## src/rtl/serin_rx_if.sv

```systemverilog
// Serial-input receiver bus bundle.
// Groups the timer strobe, raw pin, interrupt ack and all receiver status outputs.
//   slave  : the receiver (consumes bitTick/sin/irqAck, drives status/data)
//   master : the surrounding POKEY logic (timer, pin, IRQ and SKSTAT side)
interface serin_rx_if;
  logic       bitTick;    // mid-bit sample strobe from timer 4
  logic       sin;        // raw asynchronous serial pin, idle = 1
  logic       irqAck;     // clears the pending-byte flag
  logic       timerSync;  // realign timer 4 to the start edge
  logic [7:0] serinData;  // last received byte (SERIN)
  logic       serinRdy;   // byte-complete pulse (IRQST bit 5)
  logic       sdiOvrun;   // byte completed while previous still pending
  logic       setFramer;  // byte completed with stop bit = 0
  logic       sdiBusy;    // frame in progress
  logic       siDelay;    // synchronized serial input level

  modport slave (
    input  bitTick, sin, irqAck,
    output timerSync, serinData, serinRdy, sdiOvrun, setFramer, sdiBusy, siDelay
  );

  modport master (
    output bitTick, sin, irqAck,
    input  timerSync, serinData, serinRdy, sdiOvrun, setFramer, sdiBusy, siDelay
  );
endinterface

```

## src/rtl/serin_rx.sv

```systemverilog
// POKEY serial-input receiver.
// Deserializes SID frames (start, 8 data bits LSB first, stop) sampled on timer-4
// ticks, holds the byte for SERIN and pulses the serial-input-ready interrupt.
// Ports:
//   clk   : system clock
//   reset : synchronous active-high reset
//   bus   : serin_rx_if.slave (bitTick, sin, irqAck in; timerSync, serinData,
//           serinRdy, sdiOvrun, setFramer, sdiBusy, siDelay out)
module serin_rx (
  input logic        clk,
  input logic        reset,
  serin_rx_if.slave  bus
);

  typedef enum logic [1:0] {StIdle, StStart, StData, StStop} state_e;

  state_e     state_q, state_d;
  logic       sync1_q, siDelay_q, siPrev_q;
  logic [7:0] shreg_q, shreg_d;
  logic [2:0] bitCnt_q, bitCnt_d;
  logic       rxPend_q, rxPend_d;
  logic [7:0] serinData_q, serinData_d;
  logic       timerSync_q, timerSync_d;
  logic       serinRdy_q, serinRdy_d;
  logic       setFramer_q, setFramer_d;
  logic       sdiOvrun_q, sdiOvrun_d;
  logic       sdiBusy_q, sdiBusy_d;
  logic       fallEdge;
  logic       pendAcked;

  assign fallEdge = siPrev_q & ~siDelay_q;
  // Ack is applied before a same-cycle completion looks at the pending flag.
  assign pendAcked = rxPend_q & ~bus.irqAck;

  // State register
  always_ff @(posedge clk) begin
    if (reset) begin
      state_q <= StIdle;
    end else begin
      state_q <= state_d;
    end
  end

  // Next-state logic
  always_comb begin
    state_d = state_q;
    unique case (state_q)
      StIdle:  if (fallEdge) state_d = StStart;
      StStart: if (bus.bitTick) state_d = siDelay_q ? StIdle : StData;
      StData:  if (bus.bitTick && bitCnt_q == 3'd7) state_d = StStop;
      StStop:  if (bus.bitTick) state_d = StIdle;
      default: state_d = StIdle;
    endcase
  end

  // Datapath and registered-output next values
  always_comb begin
    shreg_d     = shreg_q;
    bitCnt_d    = bitCnt_q;
    serinData_d = serinData_q;
    rxPend_d    = pendAcked;
    timerSync_d = 1'b0;
    serinRdy_d  = 1'b0;
    setFramer_d = 1'b0;
    sdiOvrun_d  = 1'b0;
    unique case (state_q)
      StIdle: timerSync_d = fallEdge;
      StStart: begin
        if (bus.bitTick && !siDelay_q) bitCnt_d = 3'd0;
      end
      StData: begin
        if (bus.bitTick) begin
          shreg_d  = {siDelay_q, shreg_q[7:1]};
          bitCnt_d = bitCnt_q + 3'd1;
        end
      end
      StStop: begin
        // A framing error still delivers the byte and marks it pending.
        if (bus.bitTick) begin
          serinData_d = shreg_q;
          serinRdy_d  = 1'b1;
          setFramer_d = ~siDelay_q;
          sdiOvrun_d  = pendAcked;
          rxPend_d    = 1'b1;
        end
      end
      default: ;
    endcase
    sdiBusy_d = (state_d != StIdle);
  end

  always_ff @(posedge clk) begin
    if (reset) begin
      sync1_q     <= 1'b1;
      siDelay_q   <= 1'b1;
      siPrev_q    <= 1'b1;
      shreg_q     <= 8'h00;
      bitCnt_q    <= 3'd0;
      rxPend_q    <= 1'b0;
      serinData_q <= 8'h00;
      timerSync_q <= 1'b0;
      serinRdy_q  <= 1'b0;
      setFramer_q <= 1'b0;
      sdiOvrun_q  <= 1'b0;
      sdiBusy_q   <= 1'b0;
    end else begin
      sync1_q     <= bus.sin;
      siDelay_q   <= sync1_q;
      siPrev_q    <= siDelay_q;
      shreg_q     <= shreg_d;
      bitCnt_q    <= bitCnt_d;
      rxPend_q    <= rxPend_d;
      serinData_q <= serinData_d;
      timerSync_q <= timerSync_d;
      serinRdy_q  <= serinRdy_d;
      setFramer_q <= setFramer_d;
      sdiOvrun_q  <= sdiOvrun_d;
      sdiBusy_q   <= sdiBusy_d;
    end
  end

  assign bus.timerSync = timerSync_q;
  assign bus.serinData = serinData_q;
  assign bus.serinRdy  = serinRdy_q;
  assign bus.setFramer = setFramer_q;
  assign bus.sdiOvrun  = sdiOvrun_q;
  assign bus.sdiBusy   = sdiBusy_q;
  assign bus.siDelay   = siDelay_q;

endmodule

```

## src/flat_wrapper.sv

```systemverilog
// flat-port wrapper written by rule: the top's interface ports become plain ports
module serin_rx_flat 
  (clk, reset, bus_bitTick, bus_sin, bus_irqAck, bus_timerSync, bus_serinData, bus_serinRdy, bus_sdiOvrun, bus_setFramer, bus_sdiBusy, bus_siDelay);
  serin_rx_if bus_i ();
  input logic clk;
  input logic reset;
  input wire logic [$bits(bus_i.bitTick)-1:0] bus_bitTick;
  input wire logic [$bits(bus_i.sin)-1:0] bus_sin;
  input wire logic [$bits(bus_i.irqAck)-1:0] bus_irqAck;
  output wire logic [$bits(bus_i.timerSync)-1:0] bus_timerSync;
  output wire logic [$bits(bus_i.serinData)-1:0] bus_serinData;
  output wire logic [$bits(bus_i.serinRdy)-1:0] bus_serinRdy;
  output wire logic [$bits(bus_i.sdiOvrun)-1:0] bus_sdiOvrun;
  output wire logic [$bits(bus_i.setFramer)-1:0] bus_setFramer;
  output wire logic [$bits(bus_i.sdiBusy)-1:0] bus_sdiBusy;
  output wire logic [$bits(bus_i.siDelay)-1:0] bus_siDelay;
  assign bus_i.bitTick = bus_bitTick;
  assign bus_i.sin = bus_sin;
  assign bus_i.irqAck = bus_irqAck;
  assign bus_timerSync = bus_i.timerSync;
  assign bus_serinData = bus_i.serinData;
  assign bus_serinRdy = bus_i.serinRdy;
  assign bus_sdiOvrun = bus_i.sdiOvrun;
  assign bus_setFramer = bus_i.setFramer;
  assign bus_sdiBusy = bus_i.sdiBusy;
  assign bus_siDelay = bus_i.siDelay;
  serin_rx u_core (.clk(clk), .reset(reset), .bus(bus_i));
endmodule
```

## config.mk

```make
export PLATFORM = asap7
export DESIGN_NAME = serin_rx_flat
export DESIGN_NICKNAME = d
export VERILOG_FILES = /design/src/rtl/serin_rx_if.sv /design/src/rtl/serin_rx.sv /design/src/flat_wrapper.sv
export SDC_FILE = /design/constraint.sdc
export NUM_CORES = 1
export LEC_CHECK = 0
export ABC_AREA = 1
export BUFFER_PORTS_ARGS = -buffer_cell BUFx2_ASAP7_75t_R
export CORE_ASPECT_RATIO = 0.75
export CORE_MARGIN = 1
export CORE_UTILIZATION = 25
export CORNER = BC
export DETAILED_ROUTE_END_ITERATION = 10
export SYNTH_ARGS = -nofsm -noshare
export SYNTH_HDL_FRONTEND = slang
export SYNTH_SLANG_ARGS = --single-unit
export TNS_END_PERCENT = 20
```

## constraint.sdc

```tcl
# times in ps, capacitances in fF
create_clock -name clk -period 150 [get_ports clk]
set_clock_uncertainty 5 [all_clocks]
set_input_delay 0 -clock clk [delete_from_list [all_inputs] [get_ports clk]]
set_output_delay 0 -clock clk [all_outputs]
set_load 2 [all_outputs]
```

## asap7_excerpts/config.mk

```make
# Excerpt of asap7/config.mk
# The design's config.mk overrides what is set with ?=.
export DONT_USE_CELLS          = *x1p*_ASAP7* *xp*_ASAP7*
export DONT_USE_CELLS          += SDF* ICG*
export MIN_ROUTING_LAYER       ?= M2
export MIN_CLK_ROUTING_LAYER   ?= M4
export MAX_ROUTING_LAYER       ?= M7
```

## asap7_excerpts/tech.lef

```lef
# Excerpt of asap7/lef/asap7_tech_1x_201209.lef
LAYER M1
  TYPE ROUTING ;
  DIRECTION VERTICAL ;
  PITCH 0.036 ;
  WIDTH 0.018 ;
END M1
LAYER M2
  TYPE ROUTING ;
  DIRECTION HORIZONTAL ;
  WIDTH 0.018 ;
  PITCH 0.045 0.036 ;
END M2
LAYER M3
  TYPE ROUTING ;
  DIRECTION VERTICAL ;
  PITCH 0.036 ;
  WIDTH 0.018 ;
END M3
LAYER M4
  TYPE ROUTING ;
  DIRECTION HORIZONTAL ;
  PITCH 0.048 ;
  WIDTH 0.024 ;
END M4
LAYER M5
  TYPE ROUTING ;
  DIRECTION VERTICAL ;
  PITCH 0.048 ;
  WIDTH 0.024 ;
END M5
LAYER M6
  TYPE ROUTING ;
  DIRECTION HORIZONTAL ;
  PITCH 0.064 ;
  WIDTH 0.032 ;
END M6
LAYER M7
  TYPE ROUTING ;
  DIRECTION VERTICAL ;
  PITCH 0.064 ;
  WIDTH 0.032 ;
  TYPE ROUTING ;
  DIRECTION VERTICAL ;
END M7
# Excerpt of asap7/lef/asap7sc7p5t_28_R_1x_220121a.lef
SITE asap7sc7p5t
  CLASS CORE ;
  SIZE 0.054 BY 0.270 ;
END asap7sc7p5t
```

## asap7_excerpts/setRC.tcl

```tcl
# Excerpt of asap7/setRC.tcl
# Resistance in kohm and capacitance in fF, per um of wire. Final timing uses extracted values instead.
set_layer_rc -layer M2 -resistance 4.62311E-02 -capacitance 1.84542E-01
set_layer_rc -layer M3 -resistance 3.63251E-02 -capacitance 1.53955E-01
set_layer_rc -layer M4 -resistance 2.03083E-02 -capacitance 1.89434E-01
set_layer_rc -layer M5 -resistance 1.93005E-02 -capacitance 1.71593E-01
set_layer_rc -layer M6 -resistance 1.18619E-02 -capacitance 1.76146E-01
set_layer_rc -layer M7 -resistance 1.25311E-02 -capacitance 1.47030E-01
set_wire_rc -signal -resistance 3.23151E-02 -capacitance 1.73323E-01
set_wire_rc -clock -resistance 5.13971E-02 -capacitance 1.44549E-01
```

## asap7_excerpts/cells.lib

```liberty
/* Parts of the Liberty data used for synthesis and timing (excerpt, values as in the source). It
   holds, for a selection of cell families, the type with the most instances after synthesis of the
   first run. It also covers part of the worst setup path after layout of the first run. Some of
   that path's arcs have their delay table, in full. Units and nominal conditions, the same in each
   file, are given once. Everything else is left out. */
/* asap7/lib/NLDM/asap7sc7p5t_AO_RVT_FF_nldm_211120.lib.gz */
library (asap7sc7p5t_AO_RVT_FF_nldm_211120) {
  delay_model : table_lookup;
  capacitive_load_unit (1,ff);
  leakage_power_unit : "1pW";
  time_unit : "1ps";
  voltage_unit : "1V";
  nom_temperature : 0;
  nom_voltage : 0.77;
  operating_conditions (PVT_0P77V_0C) {
    process : 1;
    temperature : 0;
    voltage : 0.77;
  }
  lu_table_template (delay_template_7x7_x1) {
    variable_1 : input_net_transition;
    variable_2 : total_output_net_capacitance;
  }
  cell (AOI21x1_ASAP7_75t_R) {
    area : 0.11664;
    leakage_power () {
      value : 80.7926;
    }
    pin (Y) {
      direction : output;
      function : "(!A1 * !B) + (!A2 * !B)";
      timing () {
        related_pin : "A1";
        timing_sense : negative_unate;
        timing_type : combinational;
        cell_rise (delay_template_7x7_x1) {
          index_1 ("5, 10, 20, 40, 80, 160, 320");
          index_2 ("0.36, 0.72, 1.44, 2.88, 5.76, 11.52, 23.04");
          values ( \
            "5.96814, 7.00437, 8.97875, 12.7661, 20.1556, 34.7842, 63.9627", \
            "6.90835, 8.06032, 10.0689, 13.8955, 21.3279, 36.0135, 65.1987", \
            "8.19471, 9.52115, 11.8893, 16.1288, 23.6446, 38.3999, 67.5834", \
            "10.0914, 11.7436, 14.5985, 19.5889, 28.0893, 42.9824, 72.2318", \
            "12.8026, 14.9031, 18.5292, 24.7752, 35.0048, 51.9836, 82.2085", \
            "16.9301, 19.694, 24.4606, 32.3027, 45.0723, 65.3918, 100.019", \
            "23.0616, 26.7893, 33.0203, 43.1364, 59.5542, 85.3671, 126.967" \
          );
        }
      }
    }
    pin (A1) {
      direction : input;
      capacitance : 1.23979;
    }
    pin (A2) {
      direction : input;
      capacitance : 1.08977;
    }
    pin (B) {
      direction : input;
      capacitance : 1.24162;
    }
  }
}
/* asap7/lib/NLDM/asap7sc7p5t_INVBUF_RVT_FF_nldm_220122.lib.gz */
library (asap7sc7p5t_INVBUF_RVT_FF_nldm_211120) {
  lu_table_template (delay_template_7x7_x1) {
    variable_1 : input_net_transition;
    variable_2 : total_output_net_capacitance;
  }
  cell (BUFx3_ASAP7_75t_R) {
    area : 0.08748;
    pin (Y) {
      direction : output;
      function : "A";
      timing () {
        related_pin : "A";
        timing_sense : positive_unate;
        timing_type : combinational;
        cell_rise (delay_template_7x7_x1) {
          index_1 ("5, 10, 20, 40, 80, 160, 320");
          index_2 ("1.44, 2.88, 5.76, 11.52, 23.04, 46.08, 92.16");
          values ( \
            "11.5991, 13.2707, 16.1685, 21.4832, 31.7658, 52.1587, 92.8633", \
            "13.1278, 14.7776, 17.6644, 22.9715, 33.2555, 53.6453, 94.3518", \
            "15.8255, 17.495, 20.3944, 25.6585, 35.9459, 56.3511, 97.0527", \
            "19.397, 21.1285, 24.0605, 29.4169, 39.6587, 60.0748, 100.767", \
            "24.01, 25.8579, 28.8689, 34.2457, 44.549, 64.9698, 105.804", \
            "29.7434, 31.8028, 35.0564, 40.4207, 50.6544, 71.1613, 111.883", \
            "36.184, 38.5544, 42.1955, 48.0169, 58.3653, 78.6883, 119.356" \
          );
        }
      }
    }
    pin (A) {
      direction : input;
      capacitance : 0.693513;
    }
  }
  cell (INVx1_ASAP7_75t_R) {
    area : 0.04374;
    leakage_power () {
      value : 32.6162;
    }
    pin (Y) {
      direction : output;
      function : "!A";
    }
    pin (A) {
      direction : input;
      capacitance : 0.683716;
    }
  }
}
/* asap7/lib/NLDM/asap7sc7p5t_SIMPLE_RVT_FF_nldm_211120.lib.gz */
library (asap7sc7p5t_SIMPLE_RVT_FF_nldm_250407) {
  lu_table_template (delay_template_7x7) {
    variable_1 : input_net_transition;
    variable_2 : total_output_net_capacitance;
  }
  cell (NAND2x1_ASAP7_75t_R) {
    area : 0.08748;
    cell_leakage_power : 73.0228;
    leakage_power () {
      value : 73.0228;
    }
    pin (Y) {
      direction : output;
      function : "(!A) + (!B)";
    }
    pin (A) {
      direction : input;
      capacitance : 1.07898;
    }
    pin (B) {
      direction : input;
      capacitance : 1.08055;
    }
  }
  cell (NAND3x1_ASAP7_75t_R) {
    area : 0.16038;
    pin (Y) {
      direction : output;
      function : "(!A) + (!B) + (!C)";
      timing () {
        related_pin : "B";
        timing_sense : negative_unate;
        timing_type : combinational;
        cell_fall (delay_template_7x7) {
          index_1 ("5, 10, 20, 40, 80, 160, 320");
          index_2 ("0.72, 1.44, 2.88, 5.76, 11.52, 23.04, 46.08");
          values ( \
            "6.46489, 7.92245, 10.7867, 16.4619, 27.7854, 50.3906, 95.598", \
            "7.39257, 9.00735, 11.9068, 17.6037, 28.9277, 51.5575, 96.7517", \
            "8.5827, 10.4548, 13.7875, 19.7356, 31.0854, 53.7185, 98.9277", \
            "9.99631, 12.3912, 16.458, 23.3216, 35.3422, 58.007, 103.246", \
            "10.968, 14.2238, 19.666, 28.327, 42.36, 66.5594, 111.866", \
            "10.3277, 14.9019, 22.3271, 34.0246, 52.087, 80.522, 128.941", \
            "6.11377, 12.363, 22.4742, 38.4342, 62.6784, 99.2801, 156.794" \
          );
        }
      }
    }
    pin (A) {
      direction : input;
      capacitance : 1.42068;
    }
    pin (B) {
      direction : input;
      capacitance : 1.38196;
    }
    pin (C) {
      direction : input;
      capacitance : 1.33341;
    }
  }
  cell (NOR2x1_ASAP7_75t_R) {
    area : 0.08748;
    cell_leakage_power : 45.8729;
    leakage_power () {
      value : 45.8729;
    }
    pin (Y) {
      direction : output;
      function : "(!A * !B)";
    }
    pin (A) {
      direction : input;
      capacitance : 1.08944;
    }
    pin (B) {
      direction : input;
      capacitance : 1.10419;
    }
  }
}
/* asap7/lib/NLDM/asap7sc7p5t_SEQ_RVT_FF_nldm_220123.lib */
library (asap7sc7p5t_SEQ_RVT_FF_nldm_220123) {
  cell (DFFHQNx1_ASAP7_75t_R) {
    area : 0.2916;
    leakage_power () {
      value : 150.698;
    }
    pin (QN) {
      direction : output;
      function : "IQN";
    }
    pin (CLK) {
      direction : input;
      capacitance : 0.52201;
    }
    pin (D) {
      direction : input;
      capacitance : 0.62135;
    }
    ff (IQN,IQNN) {
      clocked_on : "CLK";
      next_state : "!D";
    }
  }
}
```

**Use of the excerpt's cells after synthesis of the first run**

Instances and area:

| cell | count | total area (um^2) |
|---|---|---|
| DFFHQNx1 | 30 | 8.748 |
| INVx1 | 22 | 0.962 |
| AOI21x1 | 21 | 2.449 |
| NAND2x1 | 13 | 1.137 |
| NOR2x1 | 5 | 0.437 |
| NAND3x1 | 2 | 0.321 |
| other types (12) | 41 | 4.199 |
| all cells | 134 | 18.254 |

**Worst setup path after layout of the first run, arc by arc**

Loads are pin plus wire capacitance. Wire resistance can move a delay away from a plain table lookup.

- Kind: register -> register
- Clock arrival at the launching flip-flop: 37.7 ps

Arc by arc:

| cell | pins | transitions | wire delay to the input (ps) | slew at the input (ps) | fanout | output load (fF) | cell delay (ps) |
|---|---|---|---|---|---|---|---|
| DFFHQNx1 | CLK to QN | rise to rise | 0.0 | 23.8 | 3 | 3.55 | 49.3 |
| INVx3 | A to Y | rise to fall | 0.3 | 30.3 | 3 | 6.28 | 13.5 |
| NAND3x2 | A to Y | fall to rise | 0.7 | 18.1 | 14 | 14.41 | 28.5 |
| BUFx3 | A to Y | rise to rise | 1.9 | 56.4 | 1 | 1.46 | 21.3 |
| NAND3x1 | B to Y | rise to fall | 0.1 | 7.9 | 1 | 1.34 | 8.3 |
| AOI21x1 | A1 to Y | fall to rise | 0.1 | 14.6 | 1 | 0.68 | 8.6 |

- Arrival time: 170.4 ps
- Required time: 174.2 ps
- Slack: 3.8 ps

==> results of run 1 <==
==> flip-flops by register name, indices dropped and copies added, names as in the netlist, 2 cells and up <==
register	cells
u_core.bitCnt_q	3
u_core.bus.serinData	8
u_core.state_q	2
u_core.shreg_q	8
==> metrics by stage <==
| stage | setup TNS, ps | total power [uW] | area, um^2 |
|---|---|---|---|
| after CTS | 0 | 513.5 | 22.16 |
| after detailed placement | 0 | 338.1 | 20.88 |
| after global routing | -2.612 | 522.9 | 22.26 |
| after floorplan | 0 | 331.7 | 18.25 |
| after global placement | 0 | 338.2 | 20.88 |
| final | 0 | 510.3 | 22.26 |
==> what timing repair did <==
| item | 4_1_cts | 5_1_grt |
|---|---|---|
| endpoints found under the setup margin | 0 | 10 |
| resized for setup | 0 | 1 |
| hold endpoints to repair | 25 | 0 |
| setup buffers | 0 | 1 |
| hold buffers | 9 | 0 |
==> area by class of cell <==
type | instances | area share
clock buffers | 6 | 0.02161
flip-flops and latches | 30 | 0.3929
inverters | 26 | 0.05632
well taps | 54 | 0.07073
clock inverters | 2 | 0.006549
repair buffers | 31 | 0.1067
multi-input cells | 73 | 0.3451
==> worst paths after layout <==
| path | from | end | slack [ps] | depth (start not counted) |
|---|---|---|---|---|
| worst max-delay path | u_core.state_q[1] | u_core.bitCnt_q[2] | 4 | 5 |
| worst min-delay path | reset | u_core.bus.serinRdy | 5 | 3 |
| worst max register to register | u_core.state_q[1] | u_core.bitCnt_q[2] | 4 | 5 |
| worst min register to register | u_core.sync1_q | u_core.bus.siDelay | 26 | 1 |
==> power groups by stage <==
stage	clock network [uW]	registers, uW	logic (uW)
4_1_cts	183	303	26.8
2_1_floorplan	0	316	15.5
3_3_place_gp	0	316	22.3
3_5_place_dp	0	316	22.2
5_1_grt	191	304	28.0
6_report	180	303	26.5
==> synthesized netlist by cell type <==
master    number
DFFHQNx1      30
INVx1         22
AOI21x1       21
AO21x1        20
NAND2x1       13
NOR2x1         5
BUFx6f         3
INVx3          3
NAND2x2        3
OAI21x1        3
AND2x2         2
BUFx2          2
NAND3x1        2
AND4x1         1
INVx2          1
NAND3x2        1
NOR2x2         1
OR2x2          1
==> cells by family after synthesis <==
family,synth area share
AOI/OAI and AO/OA,0.2492
buffers and inverters,0.09984
DFF,0.4792
and+or+nand+nor,0.1717
==> per-layer routing <==
metal  global-route usage  part of all wire
M3                0.05149              0.35
M7                      0                 0
M5                0.01372             0.031
M2                0.09357              0.52
M4                0.01977             0.090
M6                      0                 0
==> placed cells by master (no fill, tap or decap), drive strengths merged <==
master   n
AO21    20
OR2      1
NOR2     6
NAND2   16
AND2     2
NAND3    3
INV     28
OAI21    3
AOI21   21
AND4     1
BUF     37
DFFHQN  30
==> tightest hold or removal path: cells and delay by family <==
family / cells / cell delay, ps
buf+inv: 2 / 39
simple gates: 1 / 19
==> flow_summary.yaml, run 1 <==
detailed_routing:
  starting_drt_drc_count: 16
  firstDrtPassIters: 2
  route.final.wire_length_um: 288
  avgRoutedWirePerCell_um: 1.297
  final_antenna_net_count: 0
  drc: 0
  m4_wirelength_from_detailed_routing_um: 26
  vias: 1115
  wirelength_m2_um: 149
  mean_number_of_vias_per_cell: 5.023
  m3_wirelength_um: 102
synthesis:
  netlist.top_cell.by_area: "DFFHQNx1"
  post_synth_main_area_contributors: "DFFHQNx1 48%, AOI21x1 13%, AO21x1 9.6%, NAND2x1 6.2%, INVx1 5.3%"
  yosysWarningCount: 1
  syn_nets: 139
  yosysSeqAreaShare: 0.4792
  ys_seq_elements: 30
  synthesis.area_per_instance_um2: 0.1362
  synth.top_cell.area_share: 0.4792
  synthesis.instances: 134
  synth_area_um2: 18.25
  post_synth_num_cell_types: 18
place:
  buffer_ports.inserted: 18
  pre_cts_slack_ps: 5.298
  dp_cells: 204
  hpwl_um: 217.2
  global_placement_routability_congestion: 0.4995
global_route:
  global_route.usage.total: 0.03582
  grt_pass1_vias: 1098
  grt_pass1_wl_um: 491
  grt-ovfl-total: 0
  pin_count_of_the_biggest_net_entering_global_routing: 23
clock_network:
  cts_buffers: 5
  clock_latency_ps: 38
  cts_tree: "built"
  htreeDepth: 2
  cts-root-to-sink-buffers: 2
  cts_num_sinks: 30
  cts_root_buffer: "BUFx2"
  path_clk_slew_ps: 24
power_and_ir_drop:
  irDropWorstVdd_mv: 5.643
  power.share.clock: 0.353
  comb_power_share: 0.052
  net-switching-power_uw: 129.2
  swShare: 0.2531
  power.density_cell_area_mw_per_mm2: 22920
  proportion_of_power_drawn_by_flip_flops_and_latches: 0.595
  internal_power_uw: 381.1
  leakagePower_uw: 0.01306
worst_setup_path:
  critPathSlowestCell: "DFFHQNx1"
  max_stage_delay_ps: 49
  crit_buf_inv: 2
  timing.critical_path.arrival_ps: 170
  critical_path.cell_chain: "INVx3 > NAND3x2 > BUFx3 > NAND3x1 > AOI21x1"
  startpoint_to_endpoint_class_of_the_critical_path: "reg2reg"
  critical_path_end_type: "register"
  worstSetupStartpointType: "register"
  crit_path_max_fanout: 14
  category_of_cells_accounting_for_the_largest_share_of_critical_path_delay: "flip-flops"
  cp.required_ps: 174
timing:
  fin_crit_sh: 0.9748
  finalWorstPathRequiredPeriod_ps: 146.2
  timing.fmax_mhz: 6839
  hold_viol: 0
  maxSlewViolCount: 0
  timing.hold.ws_ps: 4.965
  timing.max_slew.rel_slack: 0.8172
  grt_setup_unrepaired: "yes"
  fin_ws_ps: 3.776
  report.final.setup_viol: 0
  worst_pin_slew_ps: 58.48
floorplanning:
  initial_cell_density_of_the_core: 0.2548
  die_width_um: 11.87
  core-area_um2: 71.65
  dieHeight_um: 9.400
  row_count: 27
  floorplan.die_area_um2: 111.5
  io-pin-count: 19
cells_and_area:
  layout-drive-gt1-share: 0.3036
  layout.area.seq_um2: 8.748
  n_fill_cell: 340
  synthToLayoutAreaGrowth_pct: 21.97
  final_net_count: 172
  postLayoutCoreUtil: 0.3107
  final_cells: 222
  antenna_diode_count: 0
  multiInputGateArea_um2: 7.684
run:
  max_cap_viols: 0
status:
  outcome: "complete, no violations"
min_path:
  timing.hold.worst.class: "in2reg"
Note: power is estimated with default switching activity, not from simulation.
==> inputs of run 2 (changes only) <==
CELL_PAD_IN_SITES_DETAIL_PLACEMENT = 2   (was not set)
CELL_PAD_IN_SITES_GLOBAL_PLACEMENT = 2   (was not set)
CORE_MARGIN = not set   (was 1)
PLACE_DENSITY_LB_ADDON = 0.1   (was not set)
==> flow_summary.yaml, run 2 (synthesis gave the netlist of run 1 again) <==
status:
  outcome: "complete, no violations"
timing:
  finalWorstPathRequiredPeriod_ps: 146.1
  fin_crit_sh: 0.9739
  timing.max_slew.rel_slack: 0.8576
  grt_setup_unrepaired: "yes"
  maxSlewViolCount: 0
  report.final.setup_viol: 0
  hold_viol: 0
  timing.fmax_mhz: 6845
  worst_pin_slew_ps: 45.56
  timing.hold.ws_ps: 0.8551
clock_network:
  cts_buffers: 5
  cts_num_sinks: 30
  htreeDepth: 2
  cts-root-to-sink-buffers: 2
  clock_latency_ps: 36
  path_clk_slew_ps: 22
  cts_tree: "built"
  cts_root_buffer: "BUFx2"
worst_setup_path:
  startpoint_to_endpoint_class_of_the_critical_path: "reg2reg"
  critical_path.cell_chain: "INVx3 > NAND3x2 > BUFx3 > AO21x1 > AOI21x1"
  category_of_cells_accounting_for_the_largest_share_of_critical_path_delay: "flip-flops"
  cp.required_ps: 172
  timing.critical_path.arrival_ps: 168
  crit_buf_inv: 2
  critPathSlowestCell: "DFFHQNx2"
  max_stage_delay_ps: 52
  critical_path_end_type: "register"
  crit_path_max_fanout: 5
  worstSetupStartpointType: "register"
cells_and_area:
  final_net_count: 175
  antenna_diode_count: 0
  final_design_area_no_fill_um2: 22.70
  final_cell_mix: "33 x BUFx2, 28 x DFFHQNx1, 22 x INVx1"
  synthToLayoutAreaGrowth_pct: 24.36
  layout-drive-gt1-share: 0.3275
  layout_commonest_cell: "BUFx2"
floorplanning:
  die_width_um: 11.87
  dieHeight_um: 9.400
  io-pin-count: 19
  floorplan.die_area_um2: 111.5
  initial_cell_density_of_the_core: 0.2548
  core-area_um2: 71.65
  row_count: 27
power_and_ir_drop:
  irDropWorstVdd_mv: 6.619
  power.density_cell_area_mw_per_mm2: 24230
  leakagePower_uw: 0.01364
  design_power_total_uw: 550.1
detailed_routing:
  starting_drt_drc_count: 26
  route.final.wire_length_um: 347
  mean_number_of_vias_per_cell: 5.084
  drc: 0
  m3_wirelength_um: 141
  firstDrtPassIters: 2
  vias: 1144
  avgRoutedWirePerCell_um: 1.542
  final_antenna_net_count: 0
  wirelength_m2_um: 172
  m4_wirelength_from_detailed_routing_um: 21
global_route:
  grt_pass1_wl_um: 567
  pin_count_of_the_biggest_net_entering_global_routing: 16
  grt-ovfl-total: 0
  global_route.usage.total: 0.04198
  grt_pass1_vias: 1184
place:
  hpwl_um: 260.8
  global_placement_routability_congestion: 0.5530
  postPlaceCellArea_um2: 20.82
  buffer_ports.inserted: 18
run:
  max_cap_viols: 0
min_path:
  timing.hold.worst.class: "in2reg"
## run 2: cell types whose count changed in the layout (fill, tap and decap cells not counted)
cell / before / now
BUFx3: 3 / 6
DFFHQNx2: 0 / 2
INVx3: 4 / 3
DFFHQNx1: 30 / 28
INVx4: 1 / 0
BUFx2: 32 / 33
BUFx12: 0 / 1
## run 2: worst paths after layout
| kind | startpoint | endpoint | cells past startpoint | slack [ps] |
|---|---|---|---|---|
| setup / recovery | u_core.state_q[1] | u_core.shreg_q[2] | 5 | 4 |
| hold / removal | reset | u_core.bus.serinRdy | 3 | 0.9 |
| hold reg to reg | u_core.sync1_q | u_core.bus.siDelay | 1 | 27 |
| setup reg to reg | u_core.state_q[1] | u_core.shreg_q[2] | 5 | 4 |
## run 2: worst reg2reg max path: cells and delay by family (launching register included)
family,cells,stage delay (ps)
AOI/OAI and AO/OA,2,27
buffers and inverters,2,36
DFF,1,52
and+or+nand+nor,1,16
## run 2: where the power goes
part	internal [uW]	leakage, uW	switching [uW]
combinational	11.5	0.00812	15.1
sequential	302	0.00494	2.28
clock	114	0.000576	105
## run 2: final cells by class
| type | instances | area (um^2) |
|---|---|---|
| Fill cell | 410 | 48.95 |
| Sequential cell | 30 | 8.777 |
| Inverter | 26 | 1.239 |
| Tap cell | 54 | 1.575 |
| Clock buffer | 8 | 0.7873 |
| Timing Repair Buffer | 34 | 2.639 |
| Multi-Input combinational cell | 73 | 7.684 |
## run 2: repair_timing
action                                 4_1_cts  5_1_grt
pin swaps                                    1        1
setup buffers                                3        1
endpoints found under the hold margin       17        0
gates cloned                                 0        0
setup endpoints to repair                   20       13
gates resized for setup                      1        1
hold buffers                                 9        0
## run 2: metal layers
layer  up-vias  part of all wire  GRT usage
M1         490                 -          -
M2         605              0.50     0.1028
M3          36              0.41    0.06950
M4          13             0.061    0.01941
M5           0             0.032    0.01563
M6           0                 0          0
M7           -                 0          0
## run 2: per-stage QoR
stage	instances	utilization	TNS, ps	setup slack [ps]
final	225	0.3169	0	3.914
after floorplan	134	-	0	10.02
after global routing	225	0.3169	-16.64	-2.911
after detailed placement	204	0.2906	-56.64	-3.764
after CTS	224	0.3154	0	1.879
after global placement	204	0.2906	-24.94	-2.089
==> inputs of run 3 (changes only) <==
ABC_AREA = 0   (was 1)
==> flow_summary.yaml, run 3 <==
detailed_routing:
  m4_wirelength_from_detailed_routing_um: 22
  m3_wirelength_um: 141
  final_antenna_net_count: 0
  firstDrtPassIters: 3
  wirelength_m2_um: 170
  drc: 0
  starting_drt_drc_count: 49
  mean_number_of_vias_per_cell: 5.356
  vias: 1205
  route.final.wire_length_um: 344
  avgRoutedWirePerCell_um: 1.529
synthesis:
  synth-compound-area-share: 0.1707
  synth_xor_xnor_area_share: 0
  yosysSeqAreaShare: 0.4946
  netlist.top_cell.by_area: "DFFHQNx1"
  synth-adder-area-share: 0
  netlist_top_cells_count: "30 x DFFHQNx1, 24 x INVx1, 19 x NAND2x1, 18 x OA211x2, 7 x NOR2x1"
  synthesis.instances: 134
  synthMostInstantiatedCell: "DFFHQNx1"
  ys_seq_elements: 30
  post_synth_main_area_contributors: "DFFHQNx1 49%, OA211x2 12%, NAND2x1 9.4%, INVx1 5.9%, NOR2x1 3.5%"
  synth_area_um2: 17.69
  synth_comb_area_leader: "simple AND/OR/NAND/NOR gates"
  synth_simple_gate_area_frac: 0.2135
  synthesis.area_per_instance_um2: 0.1320
  yosys_most_used_dff: "DFFHQNx1"
  postSynth.asyncResetShare: 0
  post_synth_num_cell_types: 19
  syn_nets: 139
  yosysWarningCount: 1
  synth.top_cell.area_share: 0.4946
power_and_ir_drop:
  comb_power_share: 0.059
  internal_power_uw: 378.8
  net-switching-power_uw: 115.8
  design_power_total_uw: 494.6
  proportion_of_power_drawn_by_flip_flops_and_latches: 0.615
  power.share.clock: 0.325
  irDropWorstVdd_mv: 4.743
  swShare: 0.2341
  leakagePower_uw: 0.01497
  power.density_cell_area_mw_per_mm2: 22360
global_route:
  global_route.usage.total: 0.04209
  grt_pass1_vias: 1257
  grt-ovfl-total: 0
  grt_pass1_wl_um: 567
  pin_count_of_the_biggest_net_entering_global_routing: 19
timing:
  worst_pin_slew_ps: 35.56
  report.final.setup_viol: 0
  timing.max_slew.rel_slack: 0.8889
  fin_crit_sh: 0.9944
  finalWorstPathRequiredPeriod_ps: 149.2
  grt_setup_unrepaired: "yes"
  timing.hold.ws_ps: 5.680
  hold_viol: 0
  timing.fmax_mhz: 6704
  maxSlewViolCount: 0
cells_and_area:
  synthToLayoutAreaGrowth_pct: 25.06
  layout-drive-gt1-share: 0.4451
  final_design_area_no_fill_um2: 22.12
  antenna_diode_count: 0
  final_net_count: 178
  layout_commonest_cell: "BUFx2"
  postLayoutCoreUtil: 0.3260
  final_cell_mix: "35 x BUFx2, 28 x DFFHQNx1, 23 x INVx1"
clock_network:
  cts_buffers: 5
  path_clk_slew_ps: 20
  htreeDepth: 2
  cts_tree: "built"
  cts_root_buffer: "BUFx2"
  cts-root-to-sink-buffers: 2
  cts_num_sinks: 30
  clock_latency_ps: 36
worst_setup_path:
  crit_path_max_fanout: 4
  rr_startpoint: "u_core.state_q[0]"
  number_of_logic_stages_on_the_critical_path_including_buffering: 5
  startpoint_to_endpoint_class_of_the_critical_path: "reg2reg"
  category_of_cells_accounting_for_the_largest_share_of_critical_path_delay: "flip-flops"
  crit-reg2reg-capture: "u_core.bus.sdiBusy"
  critical_path_end_type: "register"
  crit_buf_inv: 2
  max_stage_delay_ps: 52
  worst-r2r-setup-slack_ps: 0.8
  worstSetupStartpointType: "register"
  critPathSlowestCell: "DFFHQNx2"
  critical_path.cell_chain: "INVx4 > OR3x1 > BUFx3 > OA211x2 > OAI21x1"
  critical_path.endpoint: "u_core.bus.sdiBusy"
  critPathLaunch: "u_core.state_q[0]"
  cp.required_ps: 174
  timing.critical_path.arrival_ps: 173
  worstRegToRegCells: 5
run:
  max_cap_viols: 0
status:
  outcome: "complete, no violations"
min_path:
  timing.hold.worst.class: "in2reg"
floorplanning:
  dieHeight_um: 9.283
  die_width_um: 11.71
  initial_cell_density_of_the_core: 0.2606
  floorplan.die_area_um2: 108.7
  io-pin-count: 19
  row_count: 26
  core-area_um2: 67.86
place:
  global_placement_routability_congestion: 0.5256
  buffer_ports.inserted: 18
  hpwl_um: 247.2
  postPlaceCellArea_um2: 20.69
-- run 3: what timing repair did --
item                                    CTS  global route
endpoints found under the setup margin    6            12
setup buffers                             0             1
endpoints found under the hold margin    10             0
gates resized for setup                   1             2
pin swaps                                 0             2
hold buffers                             10             0
cloned                                    0             0
-- run 3: final cells by class --
cell class,count,area [um^2]
multi-input cells,70,6.809
well taps,52,1.516
repair buffers,41,3.353
fillers,402,45.74
inverters,25,1.152
clock buffers,7,0.5103
flip-flops and latches,30,8.777
-- run 3: how the worst min path moves through the flow --
stage / startpoint / endpoint / slack [ps] / depth (start not counted)
after CTS: reset / u_core.bus.sdiBusy / 5 / 5
after floorplan: bus_sin / u_core.sync1_q / -0.4 / 1
after detailed placement: bus_sin / u_core.sync1_q / 11 / 2
after global placement: bus_sin / u_core.sync1_q / 11 / 2
after global routing: reset / u_core.bus.sdiBusy / 6 / 5
final: reset / u_core.bus.sdiBusy / 6 / 5
-- run 3: routing by layer --
layer,part of all wire,track usage
M7,0,0
M6,0,0
M5,0.026,0.01424
M4,0.064,0.02227
M3,0.41,0.07316
M2,0.49,0.09745
-- run 3: stage by stage --
stage / cells / TNS [ps] / setup WS [ps]
global placement: 207 / -8.533 / -2.371
global route: 225 / -3.038 / -2.848
floorplan: 134 / -1.603 / -1.603
finish: 225 / 0 / 0.8387
CTS: 224 / 0 / 0.8852
detailed placement: 207 / -22.66 / -4.832
-- run 3: cell families (layout without fill, tap and decap cells) --
group                  Yosys count  after routing
AOI/OAI and AO/OA               27             27
buffers and inverters           34             73
DFF                             30             30
and+or+nand+nor                 43             43
-- run 3: worst reg2reg max path, stage by stage, from the launching register on --
cell and delay [ps]:
DFFHQNx2 52, INVx4 9, OR3x1 26, BUFx3 17, OA211x2 25, OAI21x1 10
-- run 3: power by group through the flow --
stage                     combinational, uW  sequential [uW]  clock (uW)
final                                  29.4              304         161
after global routing                   31.3              304         173
after CTS                              28.5              304         166
after detailed placement               22.8              316           0
after global placement                 22.7              316           0
after floorplan                        15.2              316           0
